This run uses the ASAP7 PDK with modified .lib files. The gates' delay, capacitance and power values were changed, so the results differ from those of the original ASAP7. The other PDK files (.lef, .gds, wire RC) are unchanged.

**src/rtl/mtimer_irq_gen.sv**
```systemverilog
// mtimer_irq_gen: 64-bit machine timer with prescaler, compare interrupt and synchronized external interrupt edge source
module mtimer_irq_gen #(
    parameter int DW          = 32,
    parameter int AW          = 5,
    parameter int SYNC_STAGES = 2
) (
    input  logic          clk_i,
    input  logic          rst_ni,
    input  logic          sel_i,
    input  logic          we_i,
    input  logic [AW-1:0] addr_i,
    input  logic [DW-1:0] wdata_i,
    output logic [DW-1:0] rdata_o,
    output logic          rvalid_o,
    input  logic          e_irq_i,
    output logic          t_intr,
    output logic          e_intr
);

    localparam int SS = (SYNC_STAGES < 2) ? 2 : SYNC_STAGES;
    localparam int IW = AW - 2;

    localparam logic [IW-1:0] R_MTIME_LO = IW'(0);
    localparam logic [IW-1:0] R_MTIME_HI = IW'(1);
    localparam logic [IW-1:0] R_CMP_LO   = IW'(2);
    localparam logic [IW-1:0] R_CMP_HI   = IW'(3);
    localparam logic [IW-1:0] R_CTRL     = IW'(4);
    localparam logic [IW-1:0] R_PRESCALE = IW'(5);

    logic [IW-1:0]   idx;
    logic            wr;
    logic            rd;
    logic            wr_mtime_lo;
    logic            wr_mtime_hi;
    logic            wr_cmp_lo;
    logic            wr_cmp_hi;
    logic            wr_ctrl;
    logic            wr_pre;
    logic [2*DW-1:0] mtime;
    logic [2*DW-1:0] mtime_nxt;
    logic [2*DW-1:0] mtimecmp;
    logic            ten;
    logic            een;
    logic            tick;
    logic [DW-1:0]   prescale;
    logic [DW-1:0]   pcnt;
    logic [DW-1:0]   pcnt_nxt;
    logic [DW-1:0]   rd_mux;
    logic [SS-1:0]   sync;
    logic            dly;
    logic [1:0]      unused_addr;

    assign unused_addr = addr_i[1:0];

    // Word-address decode and one write strobe per register
    always_comb begin
        idx         = addr_i[AW-1:2];
        wr          = sel_i & we_i;
        rd          = sel_i & ~we_i;
        wr_mtime_lo = wr && (idx == R_MTIME_LO);
        wr_mtime_hi = wr && (idx == R_MTIME_HI);
        wr_cmp_lo   = wr && (idx == R_CMP_LO);
        wr_cmp_hi   = wr && (idx == R_CMP_HI);
        wr_ctrl     = wr && (idx == R_CTRL);
        wr_pre      = wr && (idx == R_PRESCALE);
    end

    // Prescaler: tick on reaching PRESCALE; any CTRL or PRESCALE write restarts the count
    always_comb begin
        tick     = ten && (pcnt == prescale);
        pcnt_nxt = (wr_ctrl || wr_pre) ? '0 : !ten ? pcnt : tick ? '0 : pcnt + DW'(1);
    end

    // Next mtime: a bus write to either half beats the tick and suppresses the increment
    always_comb begin
        mtime_nxt = mtime;
        if (wr_mtime_lo)
            mtime_nxt[DW-1:0] = wdata_i;
        else if (wr_mtime_hi)
            mtime_nxt[2*DW-1:DW] = wdata_i;
        else if (tick)
            mtime_nxt = mtime + (2*DW)'(1);
    end

    // Read multiplexer over the register window; unmapped words read zero
    always_comb begin
        rd_mux = '0;
        case (idx)
            R_MTIME_LO: rd_mux = mtime[DW-1:0];
            R_MTIME_HI: rd_mux = mtime[2*DW-1:DW];
            R_CMP_LO:   rd_mux = mtimecmp[DW-1:0];
            R_CMP_HI:   rd_mux = mtimecmp[2*DW-1:DW];
            R_CTRL:     rd_mux = {{(DW-2){1'b0}}, een, ten};
            R_PRESCALE: rd_mux = prescale;
            default:    rd_mux = '0;
        endcase
    end

    // Timer state: counter, prescaler count and mtime
    always_ff @(posedge clk_i or negedge rst_ni) begin
        if (!rst_ni) begin
            pcnt  <= '0;
            mtime <= '0;
        end else begin
            pcnt  <= pcnt_nxt;
            mtime <= mtime_nxt;
        end
    end

    // Software-visible configuration registers
    always_ff @(posedge clk_i or negedge rst_ni) begin
        if (!rst_ni) begin
            mtimecmp <= '1;
            ten      <= 1'b0;
            een      <= 1'b0;
            prescale <= '0;
        end else begin
            if (wr_cmp_lo)
                mtimecmp[DW-1:0] <= wdata_i;
            if (wr_cmp_hi)
                mtimecmp[2*DW-1:DW] <= wdata_i;
            if (wr_ctrl) begin
                ten <= wdata_i[0];
                een <= wdata_i[1];
            end
            if (wr_pre)
                prescale <= wdata_i;
        end
    end

    // Registered read port: data holds between reads, valid pulses once per read
    always_ff @(posedge clk_i or negedge rst_ni) begin
        if (!rst_ni) begin
            rdata_o  <= '0;
            rvalid_o <= 1'b0;
        end else begin
            rvalid_o <= rd;
            if (rd)
                rdata_o <= rd_mux;
        end
    end

    // Timer interrupt level from the current register values
    always_ff @(posedge clk_i or negedge rst_ni) begin
        if (!rst_ni)
            t_intr <= 1'b0;
        else
            t_intr <= ten && (mtime >= mtimecmp);
    end

    // External pin synchronizer, delay flop and gated rising-edge pulse
    always_ff @(posedge clk_i or negedge rst_ni) begin
        if (!rst_ni) begin
            sync   <= '0;
            dly    <= 1'b0;
            e_intr <= 1'b0;
        end else begin
            sync   <= {sync[SS-2:0], e_irq_i};
            dly    <= sync[SS-1];
            e_intr <= een & sync[SS-1] & ~dly;
        end
    end

endmodule

```
**config.mk**
```make
export PLATFORM = asap7
export DESIGN_NAME = mtimer_irq_gen
export DESIGN_NICKNAME = d
export VERILOG_FILES = /design/src/rtl/mtimer_irq_gen.sv
export SDC_FILE = /design/constraint.sdc
export NUM_CORES = 1
export LEC_CHECK = 0
export BC_NLDM_LIB_FILES = /design/modified/asap7sc7p5t_AO_RVT_FF_nldm_211120.lib /design/modified/asap7sc7p5t_INVBUF_RVT_FF_nldm_220122.lib /design/modified/asap7sc7p5t_OA_RVT_FF_nldm_211120.lib /design/modified/asap7sc7p5t_SIMPLE_RVT_FF_nldm_211120.lib /design/modified/asap7sc7p5t_SEQ_RVT_FF_nldm_220123.lib
export BUFFER_PORTS_ARGS = -buffer_cell BUFx4_ASAP7_75t_R
export CORE_ASPECT_RATIO = 2
export CORE_MARGIN = 1
export CORE_UTILIZATION = 55
export CORNER = BC
export DETAILED_ROUTE_END_ITERATION = 10
export PLACE_DENSITY = 0.78
export RECOVER_POWER = 100
export SYNTH_ARGS = -nofsm -noshare
export SYNTH_HDL_FRONTEND = slang
export SYNTH_SLANG_ARGS = --single-unit
```
**constraint.sdc**
```tcl
# times in ps, capacitances in fF
create_clock -name clk_i -period 580 [get_ports clk_i]
set_input_delay 58 -clock clk_i [delete_from_list [all_inputs] [get_ports clk_i]]
set_output_delay 58 -clock clk_i [all_outputs]
set_load 1 [all_outputs]
```
**asap7_excerpts/config.mk**
```make
# Excerpt of asap7/config.mk
# The design's config.mk overrides what is set with ?=.
export DONT_USE_CELLS          = *x1p*_ASAP7* *xp*_ASAP7*
export DONT_USE_CELLS          += SDF* ICG*
export MIN_ROUTING_LAYER       ?= M2
export MIN_CLK_ROUTING_LAYER   ?= M4
export MAX_ROUTING_LAYER       ?= M7
```
**asap7_excerpts/tech.lef**
```lef
# Excerpt of asap7/lef/asap7_tech_1x_201209.lef
LAYER M2
  TYPE ROUTING ;
  DIRECTION HORIZONTAL ;
  WIDTH 0.018 ;
  PITCH 0.045 0.036 ;
END M2
LAYER M3
  TYPE ROUTING ;
  DIRECTION VERTICAL ;
  PITCH 0.036 ;
  WIDTH 0.018 ;
END M3
LAYER M4
  TYPE ROUTING ;
  DIRECTION HORIZONTAL ;
  PITCH 0.048 ;
  WIDTH 0.024 ;
END M4
LAYER M5
  TYPE ROUTING ;
  DIRECTION VERTICAL ;
  PITCH 0.048 ;
  WIDTH 0.024 ;
END M5
LAYER M6
  TYPE ROUTING ;
  DIRECTION HORIZONTAL ;
  PITCH 0.064 ;
  WIDTH 0.032 ;
END M6
LAYER M7
  TYPE ROUTING ;
  DIRECTION VERTICAL ;
  PITCH 0.064 ;
  WIDTH 0.032 ;
  TYPE ROUTING ;
  DIRECTION VERTICAL ;
END M7
# Excerpt of asap7/lef/asap7sc7p5t_28_R_1x_220121a.lef
SITE asap7sc7p5t
  CLASS CORE ;
  SIZE 0.054 BY 0.270 ;
END asap7sc7p5t
```
**asap7_excerpts/setRC.tcl**
```tcl
# Excerpt of asap7/setRC.tcl
# kohm/um and fF/um, for estimates until the routed wires are extracted.
set_layer_rc -layer M2 -resistance 4.62311E-02 -capacitance 1.84542E-01
set_layer_rc -layer M3 -resistance 3.63251E-02 -capacitance 1.53955E-01
set_layer_rc -layer M4 -resistance 2.03083E-02 -capacitance 1.89434E-01
set_layer_rc -layer M5 -resistance 1.93005E-02 -capacitance 1.71593E-01
set_layer_rc -layer M6 -resistance 1.18619E-02 -capacitance 1.76146E-01
set_layer_rc -layer M7 -resistance 1.25311E-02 -capacitance 1.47030E-01
set_wire_rc -signal -resistance 3.23151E-02 -capacitance 1.73323E-01
set_wire_rc -clock -resistance 5.13971E-02 -capacitance 1.44549E-01
```
**asap7_excerpts/modified/cells.lib**
```liberty
/* Modified .lib (not the original ASAP7 values) */
/* An excerpt, not the whole library; the values are the modified ones that the flow read. Cells:
   for some kinds of gate, the type with the most instances after synthesis (run 1). Some cells of
   the worst setup path after layout (run 1) are included. Some of that path's arcs have their delay
   table, with only the index points near the path's slews and loads. Where several tables fit an
   arc's edges, the slowest sets its delay; tables that set no delay on this path are left out. The
   other tables are samples, cut to their first index points. All files have the units and
   conditions of the first. Other cells, attributes and tables are omitted. */
/* /design/modified/asap7sc7p5t_AO_RVT_FF_nldm_211120.lib (modified) */
library (asap7sc7p5t_AO_RVT_FF_nldm_211120) {
  delay_model : table_lookup;
  capacitive_load_unit (1,ff);
  leakage_power_unit : "1pW";
  time_unit : "1ps";
  voltage_unit : "1V";
  nom_voltage : 0.77;
  lu_table_template (delay_template_7x7_x1) {
    variable_1 : input_net_transition;
    variable_2 : total_output_net_capacitance;
  }
  power_lut_template (power_template_7x7_x1) {
    variable_1 : input_transition_time;
    variable_2 : total_output_net_capacitance;
  }
  cell (AO21x1_ASAP7_75t_R) {
    area : 0.08748;
    leakage_power () {
      value : 110.72;
    }
    pin (Y) {
      direction : output;
      function : "(A1 * A2) + (B)";
      max_capacitance : 46.08;
      timing () {
        related_pin : "A2";
        timing_sense : positive_unate;
        timing_type : combinational;
        cell_fall (delay_template_7x7_x1) {
          index_1 ("80, 160, 320");
          index_2 ("11.52, 23.04, 46.08");
          values ( \
            "64.6799, 97.096, 161.442", \
            "74.5314, 106.915, 171.591", \
            "90.0333, 122.122, 186.628" \
          );
        }
      }
      timing () {
        related_pin : "B";
        timing_sense : positive_unate;
        timing_type : combinational;
        when : "(!A1 * A2)";
        cell_fall (delay_template_7x7_x1) {
          index_1 ("80, 160");
          index_2 ("1.44, 2.88");
          values ( \
            "34.644, 39.4978", \
            "44.0421, 49.1075" \
          );
        }
      }
      internal_power () {
        related_pin : "B";
        when : "(!A1 * !A2)";
        rise_power (power_template_7x7_x1) {
          index_1 ("5, 10");
          index_2 ("0.72, 1.44, 2.88");
          values ( \
            "0.0747378, 0.0782538, 0.081303", \
            "0.0711492, 0.0740424, 0.0771984" \
          );
        }
      }
    }
    pin (A1) {
      direction : input;
      capacitance : 0.868011;
      rise_capacitance : 0.868011;
      fall_capacitance : 0.856236;
    }
    pin (A2) {
      direction : input;
      capacitance : 0.887842;
      rise_capacitance : 0.887842;
      fall_capacitance : 0.887601;
    }
    pin (B) {
      direction : input;
      capacitance : 0.888248;
      rise_capacitance : 0.877545;
      fall_capacitance : 0.888248;
    }
  }
}
/* /design/modified/asap7sc7p5t_INVBUF_RVT_FF_nldm_220122.lib (modified) */
library (asap7sc7p5t_INVBUF_RVT_FF_nldm_211120) {
  lu_table_template (delay_template_7x7_x1) {
    variable_1 : input_net_transition;
    variable_2 : total_output_net_capacitance;
  }
  cell (BUFx2_ASAP7_75t_R) {
    area : 0.0729;
    leakage_power () {
      value : 85.239;
    }
    pin (Y) {
      direction : output;
      function : "A";
      max_capacitance : 92.16;
      timing () {
        related_pin : "A";
        timing_sense : positive_unate;
        timing_type : combinational;
        cell_fall (delay_template_7x7_x1) {
          index_1 ("80, 160");
          index_2 ("23.04, 46.08, 92.16");
          values ( \
            "79.4126, 116.833, 191.415", \
            "93.3948, 130.759, 205.622" \
          );
        }
      }
    }
    pin (A) {
      direction : input;
      capacitance : 0.628976;
      rise_capacitance : 0.628976;
      fall_capacitance : 0.62861;
    }
  }
  cell (INVx1_ASAP7_75t_R) {
    area : 0.04374;
    leakage_power () {
      value : 63.9278;
    }
    pin (Y) {
      direction : output;
      function : "!A";
      max_capacitance : 46.08;
      timing () {
        related_pin : "A";
        timing_sense : negative_unate;
        timing_type : combinational;
        cell_rise (delay_template_7x7_x1) {
          index_1 ("5, 10");
          index_2 ("0.72, 1.44, 2.88");
          values ( \
            "5.76583, 7.9582, 12.2512", \
            "7.40664, 9.8251, 14.0988" \
          );
        }
      }
    }
    pin (A) {
      direction : input;
      capacitance : 0.64953;
      rise_capacitance : 0.649494;
      fall_capacitance : 0.64953;
    }
  }
}
/* /design/modified/asap7sc7p5t_OA_RVT_FF_nldm_211120.lib (modified) */
library (asap7sc7p5t_OA_RVT_FF_nldm_211120) {
  lu_table_template (delay_template_7x7_x1) {
    variable_1 : input_net_transition;
    variable_2 : total_output_net_capacitance;
  }
  cell (OAI21x1_ASAP7_75t_R) {
    area : 0.11664;
    leakage_power () {
      value : 143.772;
    }
    pin (Y) {
      direction : output;
      function : "(!A1 * !A2) + (!B)";
      max_capacitance : 46.08;
      timing () {
        related_pin : "A1";
        timing_sense : negative_unate;
        timing_type : combinational;
        cell_rise (delay_template_7x7_x1) {
          index_1 ("5, 10");
          index_2 ("0.72, 1.44, 2.88");
          values ( \
            "8.08155, 10.1124, 14.0418", \
            "9.67729, 11.6763, 15.6177" \
          );
        }
      }
    }
    pin (A1) {
      direction : input;
      capacitance : 1.77207;
      rise_capacitance : 1.77207;
      fall_capacitance : 1.75164;
    }
    pin (A2) {
      direction : input;
      capacitance : 1.54286;
      rise_capacitance : 1.54098;
      fall_capacitance : 1.54286;
    }
    pin (B) {
      direction : input;
      capacitance : 1.97181;
      rise_capacitance : 1.97093;
      fall_capacitance : 1.97181;
    }
  }
}
/* /design/modified/asap7sc7p5t_SIMPLE_RVT_FF_nldm_211120.lib (modified) */
library (asap7sc7p5t_SIMPLE_RVT_FF_nldm_250407) {
  lu_table_template (delay_template_7x7) {
    variable_1 : input_net_transition;
    variable_2 : total_output_net_capacitance;
  }
  power_lut_template (power_template_7x7) {
    variable_1 : input_transition_time;
    variable_2 : total_output_net_capacitance;
  }
  cell (AND3x1_ASAP7_75t_R) {
    area : 0.08748;
    cell_leakage_power : 70.9305;
    leakage_power () {
      value : 70.9305;
    }
    pin (Y) {
      direction : output;
      function : "(A * B * C)";
      max_capacitance : 46.08;
      timing () {
        related_pin : "A";
        timing_sense : positive_unate;
        timing_type : combinational;
        cell_rise (delay_template_7x7) {
          index_1 ("5, 10");
          index_2 ("0.72, 1.44, 2.88");
          values ( \
            "14.5913, 16.9628, 21.0122", \
            "15.7546, 18.1128, 22.156" \
          );
        }
      }
    }
    pin (A) {
      direction : input;
      capacitance : 0.699055;
      rise_capacitance : 0.698092;
      fall_capacitance : 0.699055;
    }
    pin (B) {
      direction : input;
      capacitance : 0.655318;
      rise_capacitance : 0.655318;
      fall_capacitance : 0.643365;
    }
    pin (C) {
      direction : input;
      capacitance : 0.690596;
      rise_capacitance : 0.690596;
      fall_capacitance : 0.677821;
    }
  }
  cell (MAJx2_ASAP7_75t_R) {
    area : 0.13122;
    cell_leakage_power : 149.593;
    leakage_power () {
      value : 149.593;
    }
    pin (Y) {
      direction : output;
      function : "(A * B) + (A * C) + (B * C)";
      max_capacitance : 92.16;
      timing () {
        related_pin : "A";
        timing_sense : positive_unate;
        timing_type : combinational;
        cell_rise (delay_template_7x7) {
          index_1 ("5, 10, 20");
          index_2 ("1.44, 2.88");
          values ( \
            "24.9512, 28.8115", \
            "27.1198, 30.9741", \
            "31.4095, 35.2524" \
          );
        }
      }
    }
    pin (A) {
      direction : input;
      capacitance : 0.811909;
      rise_capacitance : 0.811909;
      fall_capacitance : 0.811533;
    }
    pin (B) {
      direction : input;
      capacitance : 1.53836;
      rise_capacitance : 1.52477;
      fall_capacitance : 1.53836;
    }
    pin (C) {
      direction : input;
      capacitance : 1.32478;
      rise_capacitance : 1.32165;
      fall_capacitance : 1.32478;
    }
  }
  cell (NAND2x1_ASAP7_75t_R) {
    area : 0.08748;
    cell_leakage_power : 102.962;
    leakage_power () {
      value : 102.962;
    }
    pin (Y) {
      direction : output;
      function : "(!A) + (!B)";
      max_capacitance : 46.08;
      timing () {
        related_pin : "A";
        timing_sense : negative_unate;
        timing_type : combinational;
        cell_rise (delay_template_7x7) {
          index_1 ("5, 10, 20");
          index_2 ("0.72, 1.44");
          values ( \
            "10.3141, 12.9771", \
            "12.494, 15.1729", \
            "16.3514, 19.5389" \
          );
        }
      }
    }
    pin (A) {
      direction : input;
      capacitance : 1.10056;
      rise_capacitance : 1.10056;
      fall_capacitance : 1.06622;
    }
    pin (B) {
      direction : input;
      capacitance : 1.10216;
      rise_capacitance : 1.10052;
      fall_capacitance : 1.10216;
    }
  }
  cell (NOR2x1_ASAP7_75t_R) {
    area : 0.08748;
    cell_leakage_power : 57.7999;
    leakage_power () {
      value : 57.7999;
    }
    pin (Y) {
      direction : output;
      function : "(!A * !B)";
      max_capacitance : 46.08;
      timing () {
        related_pin : "A";
        timing_sense : negative_unate;
        timing_type : combinational;
        cell_rise (delay_template_7x7) {
          index_1 ("5, 10, 20");
          index_2 ("0.72, 1.44");
          values ( \
            "9.06105, 11.5838", \
            "10.6886, 13.2919", \
            "12.7854, 15.8892" \
          );
        }
      }
      internal_power () {
        related_pin : "B";
        rise_power (power_template_7x7) {
          index_1 ("5, 10");
          index_2 ("0.72, 1.44");
          values ( \
            "0.565294, 0.578358", \
            "0.550769, 0.561603" \
          );
        }
      }
    }
    pin (A) {
      direction : input;
      capacitance : 1.05676;
      rise_capacitance : 1.02117;
      fall_capacitance : 1.05676;
    }
    pin (B) {
      direction : input;
      capacitance : 1.07106;
      rise_capacitance : 1.07106;
      fall_capacitance : 1.06916;
    }
  }
  cell (OR3x1_ASAP7_75t_R) {
    area : 0.08748;
    cell_leakage_power : 99.7452;
    leakage_power () {
      value : 99.7452;
    }
    pin (Y) {
      direction : output;
      function : "(A) + (B) + (C)";
      max_capacitance : 46.08;
    }
    pin (A) {
      direction : input;
      capacitance : 0.634084;
      rise_capacitance : 0.634084;
      fall_capacitance : 0.632893;
    }
    pin (B) {
      direction : input;
      capacitance : 0.594791;
      rise_capacitance : 0.583416;
      fall_capacitance : 0.594791;
    }
    pin (C) {
      direction : input;
      capacitance : 0.62688;
      rise_capacitance : 0.614168;
      fall_capacitance : 0.62688;
    }
  }
  cell (OR4x1_ASAP7_75t_R) {
    area : 0.10206;
    pin (Y) {
      direction : output;
      function : "(A) + (B) + (C) + (D)";
      max_capacitance : 46.08;
      timing () {
        related_pin : "A";
        timing_sense : positive_unate;
        timing_type : combinational;
        cell_fall (delay_template_7x7) {
          index_1 ("10, 20");
          index_2 ("0.72, 1.44, 2.88");
          values ( \
            "27.9814, 31.5223, 37.3017", \
            "31.3082, 34.8319, 40.6054" \
          );
        }
      }
    }
    pin (A) {
      direction : input;
      capacitance : 0.637222;
      rise_capacitance : 0.637222;
      fall_capacitance : 0.635719;
    }
    pin (B) {
      direction : input;
      capacitance : 0.595236;
      rise_capacitance : 0.58408;
      fall_capacitance : 0.595236;
    }
    pin (C) {
      direction : input;
      capacitance : 0.593964;
      rise_capacitance : 0.581676;
      fall_capacitance : 0.593964;
    }
    pin (D) {
      direction : input;
      capacitance : 0.61153;
      rise_capacitance : 0.59817;
      fall_capacitance : 0.61153;
    }
  }
  cell (TIEHIx1_ASAP7_75t_R) {
    area : 0.04374;
    cell_leakage_power : 1.21943;
    leakage_power () {
      value : 1.21943;
    }
    pin (H) {
      direction : output;
      function : "1";
    }
  }
  cell (XNOR2x2_ASAP7_75t_R) {
    area : 0.16038;
    cell_leakage_power : 231.548;
    leakage_power () {
      value : 231.548;
    }
    pin (Y) {
      direction : output;
      function : "(A * B) + (!A * !B)";
      max_capacitance : 92.16;
    }
    pin (A) {
      direction : input;
      capacitance : 1.08224;
      rise_capacitance : 1.07583;
      fall_capacitance : 1.08224;
    }
    pin (B) {
      direction : input;
      capacitance : 1.01434;
      rise_capacitance : 1.01434;
      fall_capacitance : 0.918217;
    }
  }
  cell (XOR2x2_ASAP7_75t_R) {
    area : 0.16038;
    pin (Y) {
      direction : output;
      function : "(A * !B) + (!A * B)";
      max_capacitance : 92.16;
      timing () {
        related_pin : "A";
        timing_sense : non_unate;
        timing_type : combinational;
        cell_fall (delay_template_7x7) {
          index_1 ("40, 80, 160");
          index_2 ("1.44, 2.88");
          values ( \
            "31.747, 34.6519", \
            "40.1338, 43.1629", \
            "52.0315, 55.3785" \
          );
        }
      }
    }
    pin (A) {
      direction : input;
      capacitance : 0.995826;
      rise_capacitance : 0.918719;
      fall_capacitance : 0.995826;
    }
    pin (B) {
      direction : input;
      capacitance : 1.08174;
      rise_capacitance : 1.08174;
      fall_capacitance : 1.0752;
    }
  }
}
/* /design/modified/asap7sc7p5t_SEQ_RVT_FF_nldm_220123.lib (modified) */
library (asap7sc7p5t_SEQ_RVT_FF_nldm_220123) {
  lu_table_template (delay_template_7x7) {
    variable_1 : input_net_transition;
    variable_2 : total_output_net_capacitance;
  }
  power_lut_template (passive_power_template_7x1) {
    variable_1 : input_transition_time;
  }
  cell (DFFASRHQNx1_ASAP7_75t_R) {
    area : 0.37908;
    leakage_power () {
      value : 329.861;
    }
    pin (QN) {
      direction : output;
      function : "IQN";
      max_capacitance : 46.08;
      timing () {
        related_pin : "CLK";
        timing_sense : non_unate;
        timing_type : rising_edge;
        cell_rise (delay_template_7x7) {
          index_1 ("20, 40, 80");
          index_2 ("5.76, 11.52");
          values ( \
            "86.1147, 109.701", \
            "91.7312, 115.308", \
            "99.0823, 122.672" \
          );
        }
      }
    }
    pin (CLK) {
      direction : input;
      capacitance : 0.568562;
      rise_capacitance : 0.568562;
      fall_capacitance : 0.568343;
      internal_power () {
        when : "(!D * !RESETN * !SETN * !QN)";
        rise_power (passive_power_template_7x1) {
          index_1 ("5, 10");
          values ( \
            "0.351225, 0.346143" \
          );
        }
      }
    }
    pin (D) {
      direction : input;
      capacitance : 0.704475;
      rise_capacitance : 0.704475;
      fall_capacitance : 0.701177;
    }
    pin (RESETN) {
      direction : input;
      capacitance : 0.907287;
      rise_capacitance : 0.907287;
      fall_capacitance : 0.904342;
    }
    pin (SETN) {
      direction : input;
      capacitance : 1.31584;
      rise_capacitance : 1.31318;
      fall_capacitance : 1.31584;
    }
    ff (IQN,IQNN) {
      clear : "!SETN";
      clocked_on : "CLK";
      next_state : "!D";
      preset : "!RESETN";
    }
  }
}
```
(results with the modified .lib)
## After elaboration in Yosys (flattened, before gate mapping)

Cells that the tools add are included.

| word-level totals | value |
|---|---|
| register bits | 232 |
| input port bits | 42 |
| output and inout bits | 35 |

| operators by class | value |
|---|---|
| reductions and logical operators | 15 |
| magnitude comparators | 1 |
| $add $sub $neg | 2 |
| bitwise operators | 7 |
| eq/ne operators | 7 |
| multiplexer cells | 8 |

Operators with widths:

| kind | count |
|---|---|
| $mux 32 | 6 |
| $pmux 32 s6 | 1 |
| $add 64x1->64 const B | 1 |
| $ge 64x64->1 | 1 |
| $mux 64 | 1 |
| $add 32x1->32 const B | 1 |
| $eq 32x32->1 | 1 |
| $logic_and 1x1->1 | 8 |
| $eq 3x2->1 const B | 2 |
| $eq 3x3->1 const B | 2 |
| $reduce_bool 2->1 | 3 |
| $and 1x1->1 | 4 |
| $reduce_and 2->1 | 2 |
| $eq 3x1->1 const B | 1 |
| $logic_not 3->1 | 1 |
| $not 1->1 | 3 |
| $ne 2x2->1 const B | 1 |
| $logic_or 1x1->1 | 1 |

## Depth between registers and ports, before layout

Gate-level depths: netlist (run 1).

| logic depth | value |
|---|---|
| depth in word-level cells | 5 |
| depth in mapped cells | 11 |

## Worst setup path before layout (run 1)

OpenSTA, ideal clock, no wires.

| timing | value |
|---|---|
| path type | reg-to-reg |
| from | register mtime[1] |
| to | register mtime[54] |
| required time | 555.9 ps |
| library setup time | 24.1 ps |
| slack | 158.0 ps |
| stages on the path, launching flop included | 10 |
| arrival | 397.9 ps |
| cell sequence | DFFASRHQNx1 > OR3x1 > OR5x1 > OR4x1 > OR4x1 > OR4x1 > BUFx3 > OR3x1 > AO21x1 > AOI22x1 |

| on the way | value |
|---|---|
| cells in the longest elaborated chain, start to end | 3 |

Ends and longest elaborated chain:

| item | line | RTL |
|---|---|---|
| from (decl) | 39 | `logic [2*DW-1:0] mtime;` |
| from (signal assigned) | 106 | `mtime <= mtime_nxt;` |
| $add 64x1->64 | 82 | `mtime_nxt = mtime + (2*DW)'(1);` |
| $mux 64 | 81 | `else if (tick)` |
| $mux 32 | 79 | `else if (wr_mtime_hi)` |

No other way between the ends. The select of a mux whose other input is x is not followed.
A chain may end at the register's enable or synchronous reset.

## Worst setup path in the final report (run 1)

| timing | value |
|---|---|
| from | register pcnt[0] |
| to | register mtime[15] |

| on the way | value |
|---|---|
| cells in the longest elaborated chain, start to end | 4 |

Ends and longest elaborated chain:

| item | line | RTL |
|---|---|---|
| from (decl) | 46 | `logic [DW-1:0] pcnt;` |
| from (signal assigned) | 105 | `pcnt <= pcnt_nxt;` |
| $eq 32x32->1 | 70 | `tick = ten && (pcnt == prescale);` |
| $logic_and 1x1->1 | 70 |  |
| $reduce_bool 2->1 (no line) | n/a |  |
| $reduce_and 2->1 (no line) | n/a |  |

No other way between the ends.

## Use of the excerpt's cells after synthesis (run 1)

Cells by type:

| cell | count | area of all instances (um^2) |
|---|---|---|
| DFFASRHQNx1 | 232 | 87.947 |
| AO21x1 | 181 | 15.834 |
| INVx1 | 157 | 6.867 |
| NOR2x1 | 106 | 9.273 |
| BUFx2 | 101 | 7.363 |
| OR3x1 | 76 | 6.648 |
| AND3x1 | 65 | 5.686 |
| OR4x1 | 47 | 4.797 |
| OAI21x1 | 42 | 4.899 |
| XNOR2x2 | 37 | 5.934 |
| XOR2x2 | 27 | 4.330 |
| NAND2x1 | 27 | 2.362 |
| MAJx2 | 11 | 1.443 |
| TIEHIx1 | 1 | 0.044 |
| types not in the excerpt (20) | 380 | 47.225 |
| total | 1490 | 210.652 |

## Slew, load and delay along the final worst setup path (run 1)

Extracted parasitics: loads include the wires, and delays are computed at the effective capacitance, not at the whole load.

| start of the path | value |
|---|---|
| path type | reg-to-reg |
| launch clock arrival | 91.0 ps |

Arc by arc:

| cell | pins | edge in and out | input wire delay (ps) | slew at the input (ps) | fanout | load (fF) | arc delay (ps) |
|---|---|---|---|---|---|---|---|
| DFFASRHQNx1 | CLK to QN | rise to rise | 0.0 | 21.0 | 6 | 6.32 | 88.4 |
| XOR2x2 | A to Y | rise to fall | 0.7 | 68.8 | 1 | 0.87 | 36.6 |
| OR4x1 | C to Y | fall to fall | 0.1 | 9.7 | 1 | 0.68 | 31.6 |
| OR4x1 | D to Y | fall to fall | 0.1 | 11.7 | 1 | 0.96 | 33.8 |
| OR4x1 | A to Y | fall to fall | 0.1 | 13.6 | 1 | 0.79 | 29.5 |
| OR4x1 | C to Y | fall to fall | 0.1 | 12.4 | 11 | 12.51 | 70.2 |
| AO21x1 | A2 to Y | fall to fall | 3.2 | 87.8 | 12 | 12.76 | 67.9 |
| BUFx2 | A to Y | fall to fall | 0.3 | 85.2 | 21 | 24.52 | 76.5 |
| AO21x1 | B to Y | fall to fall | 13.5 | 107.4 | 2 | 2.69 | 42.0 |
| AOI22x1 | B1 to Y | fall to rise | 0.3 | 23.0 | 1 | 0.92 | 16.6 |

| end of the path | value |
|---|---|
| arrival | 602.3 ps |
| required time | 651.5 ps |
| slack | 49.2 ps |

(results with the modified .lib)
==> metrics.md, run 1 <==
| Metric | Value |
|---|---|
| WHS Path Cells | `3` |
| Htree depth | `1` |
| Clock transition at path regs | `28 ps` |
| Gate power share | `0.276` |
| Max Freq | `1880 MHz` |
| Post-DP HPWL | `3910 um` |
| Adder-cell share of the synthesized area | `0.00685` |
| Sequential Power Share | `0.507` |
| Slowest CP cell | `DFFASRHQNx1` |
| Clock buffer depth | `3` |
| RSZ-0062 raised after global routing | `false` |
| Min-delay worst type | `in2reg` |
| Post-route minimum period | `531 ps` |
| # nets final | `1802` |
| FILL cells | `1949` |
| Cell with the most instances after synthesis | `DFFASRHQNx1` |
| IO Port Bufs | `74` |
| Via Count | `16100` |
| # setup viols final | `0` |
| Layout cell share with drive strength beyond 1 | `0.246` |
| Initial detailed-routing violation count | `375` |
| DR WL/cell | `2.74 um` |
| Footprint of the multi-input gates | `107 um^2` |
| Switching fraction of total power | `0.403` |
| Largest family of logic cells by synthesized area | `compound AO/OA/AOI/OAI gates` |
| Simple-gate share of the synthesized area | `0.175` |
| Final wirelength | `5390 um` |
| Non-filler instance count after layout | `1969` |
| Crit path kind | `reg2reg` |
| # diodes | `0` |
| XOR/XNOR Fraction of Synth Area | `0.0487` |
| Cell internal pwr | `0.947 mW` |
| RD Place Congestion | `0.635` |
| Least-Margin Pin Slew | `386 ps` |
| Yosys Warn Count | `1` |
| Overflow after GRT | `0` |
| Startpoint Class | `flip-flop` |
| Area growth, synth to finish | `11.6%` |
| Dpl cells | `1909` |
| Design area | `235 um^2` |
| Worst-path fanout max | `21` |
| Top_reg_cell synth | `DFFASRHQNx1` |
| Dpl cell area | `229 um^2` |
| Sequential element share of the synthesized area | `0.417` |
| Placement Setup Slack | `93.4 ps` |
| Failing checks | `slew limit` |
| Clock share of power | `0.216` |
| Synth Instances | `1490` |
| CP required | `652 ps` |
| Element type at the critical path end | `flip-flop` |
| FF-to-FF Start | `pcnt[0]` |
| Leakage | `165 nW` |
| Reg2reg path depth | `9` |
| Fin Clk Skew | `10.1 ps` |
| FF+latch count, synth | `232` |
| Die area | `470 um^2` |
| Final WS setup | `49.2 ps` |
| Mean post-synth cell area | `0.141 um^2` |
| Register Area | `87.9 um^2` |
| WL M2 | `1580 um` |
| Slew headroom | `-0.205` |
| Outcome | `finished with violations` |
| Pwr dens | `6750 nW/um^2` |
| Clk Latency, worst-skew pair | `94 ps` |
| Total of max-cap violations | `0` |
| Post-route ant nets | `0` |
| Ranking of synthesized cells by area | `DFFASRHQNx1, AO21x1, NOR2x1` |
| Crit path cell chain | `XOR2x2 -> OR4x1 -> OR4x1 -> OR4x1 -> OR4x1 -> AO21x1 -> BUFx2 -> AO21x1 -> AOI22x1` |
| Max Slew Vio Count | `61` |
| Core box area | `379 um^2` |
| NetSw | `0.640 mW` |
| Die Ht | `29.7 um` |
| Compound-Gate Fraction of Synth Area | `0.276` |
| CP max stage delay | `88 ps` |
| Post-synth top cells | `DFFASRHQNx1, AO21x1, INVx1` |
| Fin. Hold Viols | `0` |
| GR Util All Layers | `0.136` |
| Critical path arrival | `602 ps` |
| Largest net degree at the start of global routing | `74` |
| DR vias/cell | `8.19` |
| Total power | `1.59 mW` |
| Starting Density | `0.555` |
| Hold_ws | `7.59 ps` |
| TritonCTS clock tree | `built` |
| Tcrit/Tclk final | `0.915` |
| Cell taking the most area after synthesis | `DFFASRHQNx1` |
| Die Span X | `15.8 um` |
| Vias in the first global route | `14600` |
| Io pins | `77` |
| CP dominant cell by count | `OR4x1` |
| DRT Pass-1 Iters | `4` |
| Unique masters post-synth | `34` |
| DRC Markers | `0` |
| DR WL M3 | `2990 um` |
| Post-Syn Area | `211 um^2` |
| Clk root buf | `BUFx8` |
| Crit. Startpoint | `pcnt[0]` |
| M4 wire length | `640 um` |
| Worst vdd ir | `3360 uV` |
| Hold_sp | `wdata_i[13]` |
| Sink Count | `232` |
| Finished Core Util | `0.620` |
| TNS Setup | `0 ps` |
| # rows | `102` |
| Ys async rst share | `1.00` |
| First-pass GRT wire length | `8120 um` |
| Num CTS Buffers | `13` |
| Yosys top cell area share | `0.417` |
[cell usage in the layout, fill, tap and decap left out, drive strengths merged]
master	synthesis	layout
AND2	35	35
AND3	65	65
AND4	5	5
AND5	3	3
AO21	181	181
AO22	50	50
AO221	10	10
AO222	2	2
AO32	6	6
AOI21	40	40
AOI22	30	30
BUF	117	159
CKINVDC	0	1
DFFASRHQN	232	232
INV	157	158
MAJ	11	11
NAND2	27	27
NOR2	106	106
OA21	36	36
OA211	24	24
OA22	36	36
OA222	35	35
OA31	1	1
OAI21	42	42
OAI22	9	9
OR2	25	25
OR3	76	76
OR4	47	47
OR5	17	17
TIEHI	1	232
XNOR2	37	37
XOR2	27	27
[worst max-delay path: cells and delay by family (launching register included)]
kind                   cells  cell delay [ps]
AO/OA/AOI/OAI              3              126
XOR/XNOR                   1               37
buffers and inverters      1               76
flip-flops                 1               88
AND/OR/NAND/NOR            4              165
[flip-flops by register name, summed over array words and instances (netlist names), 2 cells and up]
signal / count
pcnt: 32
mtimecmp: 64
prescale: 32
sync: 2
mtime: 64
rdata_o: 32
[cell type report]
class,count,share of cell area
sequential,232,0.374
clock inverter,2,0.00198
tie,232,0.0432
tap,204,0.0253
inverter,157,0.0292
timing repair buffer,141,0.0536
clock buffer,18,0.0176
multi-input combinational,983,0.455
[per-layer routing]
| metal | vias up | part of all wire | track usage |
|---|---|---|---|
| M1 | 5617 | - | - |
| M2 | 9050 | 0.29 | 0.293 |
| M3 | 1339 | 0.55 | 0.310 |
| M4 | 109 | 0.12 | 0.0203 |
| M5 | 2 | 0.034 | 0.0342 |
| M6 | 2 | 0 | 0 |
| M7 | - | 0 | 0 |
[path summary, 6_finish.rpt]
check	endpoint	slack [ps]
worst max-delay path	mtime[15]	49
worst min-delay path	prescale[13]	8
worst max register to register	mtime[15]	49
worst min register to register	sync[1]	44
max in group asynchronous	mtimecmp[2]	154
min in group asynchronous	rdata_o[8]	24
[power by group through the flow]
stage | registers (mW) | clock network [mW] | logic (mW)
floorplan | 0.767 | 0 | 0.365
global placement | 0.813 | 0 | 0.423
detailed placement | 0.816 | 0 | 0.430
CTS | 0.801 | 0.343 | 0.436
global route | 0.811 | 0.358 | 0.457
finish | 0.805 | 0.343 | 0.439
[cells by family (layout without fill, tap and decap cells)]
| group | after synthesis | count (layout) |
|---|---|---|
| buffers and inverters | 274 | 318 |
| DFF | 232 | 232 |
| adders and majority gates | 11 | 11 |
| xor gates and xnor gates | 64 | 64 |
| AOI/OAI and AO/OA | 502 | 502 |
| and+or+nand+nor | 406 | 406 |
| other | 1 | 232 |
[timing repair]
action,in CTS,in global routing
endpoints found under the hold margin,128,2
hold buffers,37,2
resized for setup,0,0
endpoints found under the setup margin,0,0
setup buffers,0,0
Power figures use the tool's default switching activity.
==> inputs of run 2 (changes only) <==
--- a/config.mk
+++ b/config.mk
@@ -12,7 +12,7 @@
 export CORE_UTILIZATION = 55
 export CORNER = BC
 export DETAILED_ROUTE_END_ITERATION = 10
-export PLACE_DENSITY = 0.78
+export PLACE_DENSITY = 0.75
 export RECOVER_POWER = 100
 export SYNTH_ARGS = -nofsm -noshare
 export SYNTH_HDL_FRONTEND = slang
(results with the modified .lib)
==> metrics.md, run 2 (synthesis gave the netlist of run 1 again) <==
| Metric | Value |
|---|---|
| DRC Markers | `0` |
| Element type at the critical path end | `flip-flop` |
| Worst vdd ir | `3060 uV` |
| Starting Density | `0.555` |
| # rows | `102` |
| Largest net degree at the start of global routing | `48` |
| Die Ht | `29.7 um` |
| Slew headroom | `0.160` |
| Hold_ws | `4.41 ps` |
| Startpoint Class | `flip-flop` |
| Worst r2r dst | `mtime[35]` |
| DR WL/cell | `2.72 um` |
| Final wirelength | `5370 um` |
| Clock transition at path regs | `22 ps` |
| Least-Margin Pin Slew | `269 ps` |
| TritonCTS clock tree | `built` |
| DRT Pass-1 Iters | `4` |
| Post-route minimum period | `515 ps` |
| Max Freq | `1940 MHz` |
| RD Place Congestion | `0.634` |
| Gate power share | `0.270` |
| Clk root buf | `BUFx8` |
| Via Count | `16200` |
| # diodes | `0` |
| DR vias/cell | `8.23` |
| Htree depth | `1` |
| Switching fraction of total power | `0.403` |
| Io pins | `77` |
| Tcrit/Tclk final | `0.888` |
| IO Port Bufs | `74` |
| # nets final | `1803` |
| Area growth, synth to finish | `12.0%` |
| Fin Clk Skew | `12.7 ps` |
| Layout cell share with drive strength beyond 1 | `0.246` |
| Commonest cells after routing, fill and taps aside | `DFFASRHQNx1, TIEHIx1, AO21x1` |
| Die Span X | `15.8 um` |
| First-pass GRT wire length | `8100 um` |
| Clock share of power | `0.234` |
| Critical path arrival | `590 ps` |
| RSZ-0062 raised after global routing | `false` |
| GR Util All Layers | `0.136` |
| NetSw | `0.653 mW` |
| Vias in the first global route | `14300` |
| Max Slew Vio Count | `0` |
| Fin. Hold Viols | `0` |
| Min-delay worst type | `in2reg` |
| Worst-path fanout max | `31` |
| Post-route ant nets | `0` |
| Core box area | `379 um^2` |
| Leakage | `166 nW` |
| Clock buffer depth | `3` |
| Die area | `470 um^2` |
| Post-DP HPWL | `3990 um` |
| Sink Count | `232` |
| Reg2reg path depth | `10` |
| Overflow after GRT | `0` |
| Initial detailed-routing violation count | `445` |
| Total of max-cap violations | `0` |
| Post-CTS sizing | `0` |
| Crit. Startpoint | `pcnt[17]` |
| Cell internal pwr | `0.968 mW` |
| FILL cells | `1891` |
| Post-CTS setup buffer count | `0` |
| CP required | `655 ps` |
| Crit path kind | `reg2reg` |
| Largest regs | `mtime (64), mtimecmp (64)` |
| FF-to-FF Start | `pcnt[17]` |
| Num CTS Buffers | `13` |
| # setup viols final | `0` |
| Reg-to-reg slack, setup | `65 ps` |
| Clk Latency, worst-skew pair | `98 ps` |
| Pwr dens | `6870 nW/um^2` |
| Sequential Power Share | `0.496` |
| Critical Path End | `mtime[35]` |
| Outcome | `finished clean` |
| TNS Setup | `0 ps` |
## run 2: cell types whose count changed in the layout (fill, tap and decap cells not counted), moves of 2 or more
cell    previous run  this run
NOR2x2             3         1
INVx3              0         4
BUFx24             0         2
BUFx3              9        12
BUFx2             62        56
NOR2x1           103       105
## run 2: worst max-delay path, stage by stage (launching register included)
cell and delay (ps):
DFFASRHQNx1 95, XOR2x2 39, OR4x1 28, OR4x1 33
OR4x1 29, OR4x1 39, BUFx2 41, AOI21x1 16
BUFx2 100, AO21x1 30, OA21x2 18
## run 2: power by group through the flow
| stage | registers [mW] | clock network (mW) | logic (mW) |
|---|---|---|---|
| 2_1_floorplan | 0.767 | 0 | 0.365 |
| 3_3_place_gp | 0.812 | 0 | 0.422 |
| 3_5_place_dp | 0.815 | 0 | 0.428 |
| 4_1_cts | 0.800 | 0.379 | 0.434 |
| 5_1_grt | 0.810 | 0.395 | 0.456 |
| 6_report | 0.804 | 0.380 | 0.438 |
## run 2: worst min-delay path by stage
stage / from / end / slack [ps] / cells past startpoint
floorplan: rst_ni / mtimecmp[0] / 21 / 0
global placement: sync[0] / sync[1] / 45 / 1
detailed placement: sync[0] / sync[1] / 45 / 1
CTS: rst_ni / prescale[20] / 0.6 / 3
global route: addr_i[3] / rdata_o[1] / 2 / 3
finish: addr_i[3] / rdata_o[1] / 4 / 3
## run 2: final cells by class
class	count	area [um^2]	area share
clock buffers	15	4.61	0.0195
clock inverters	7	0.889	0.00377
inverters	157	6.87	0.0291
multi-input cells	983	107	0.453
flip-flops and latches	232	87.9	0.373
well taps	204	5.95	0.0252
tie cells	232	10.1	0.0430
repair buffers	142	12.7	0.0539
## run 2: what timing repair did
item / in CTS / in global routing
endpoints found under the setup margin: 0 / 0
endpoints found under the hold margin: 158 / 3
hold buffers: 38 / 1
## run 2: stage by stage
stage               total power, mW  instances  utilization  setup WS (ps)  instance area (um^2)
floorplan                      1.13       1721            -            158                   221
global placement               1.23       1911        0.603            110                   229
detailed placement             1.24       1911        0.603            108                   229
CTS                            1.61       1971        0.624           97.7                   237
global route                   1.66       1972        0.622           56.8                   236
finish                         1.62       1972        0.622           64.9                   236
## run 2: metal layers
metal | wire, um | part of all wire | track usage | vias to the layer above
M4 | 736 | 0.14 | 0.0259 | 134
M3 | 2730 | 0.51 | 0.286 | 1528
M6 | 0 | 0 | 0 | 0
M2 | 1700 | 0.32 | 0.316 | 8952
M1 | - | - | - | 5621
M7 | 0 | 0 | 0.000352 | -
M5 | 197 | 0.037 | 0.0353 | 2
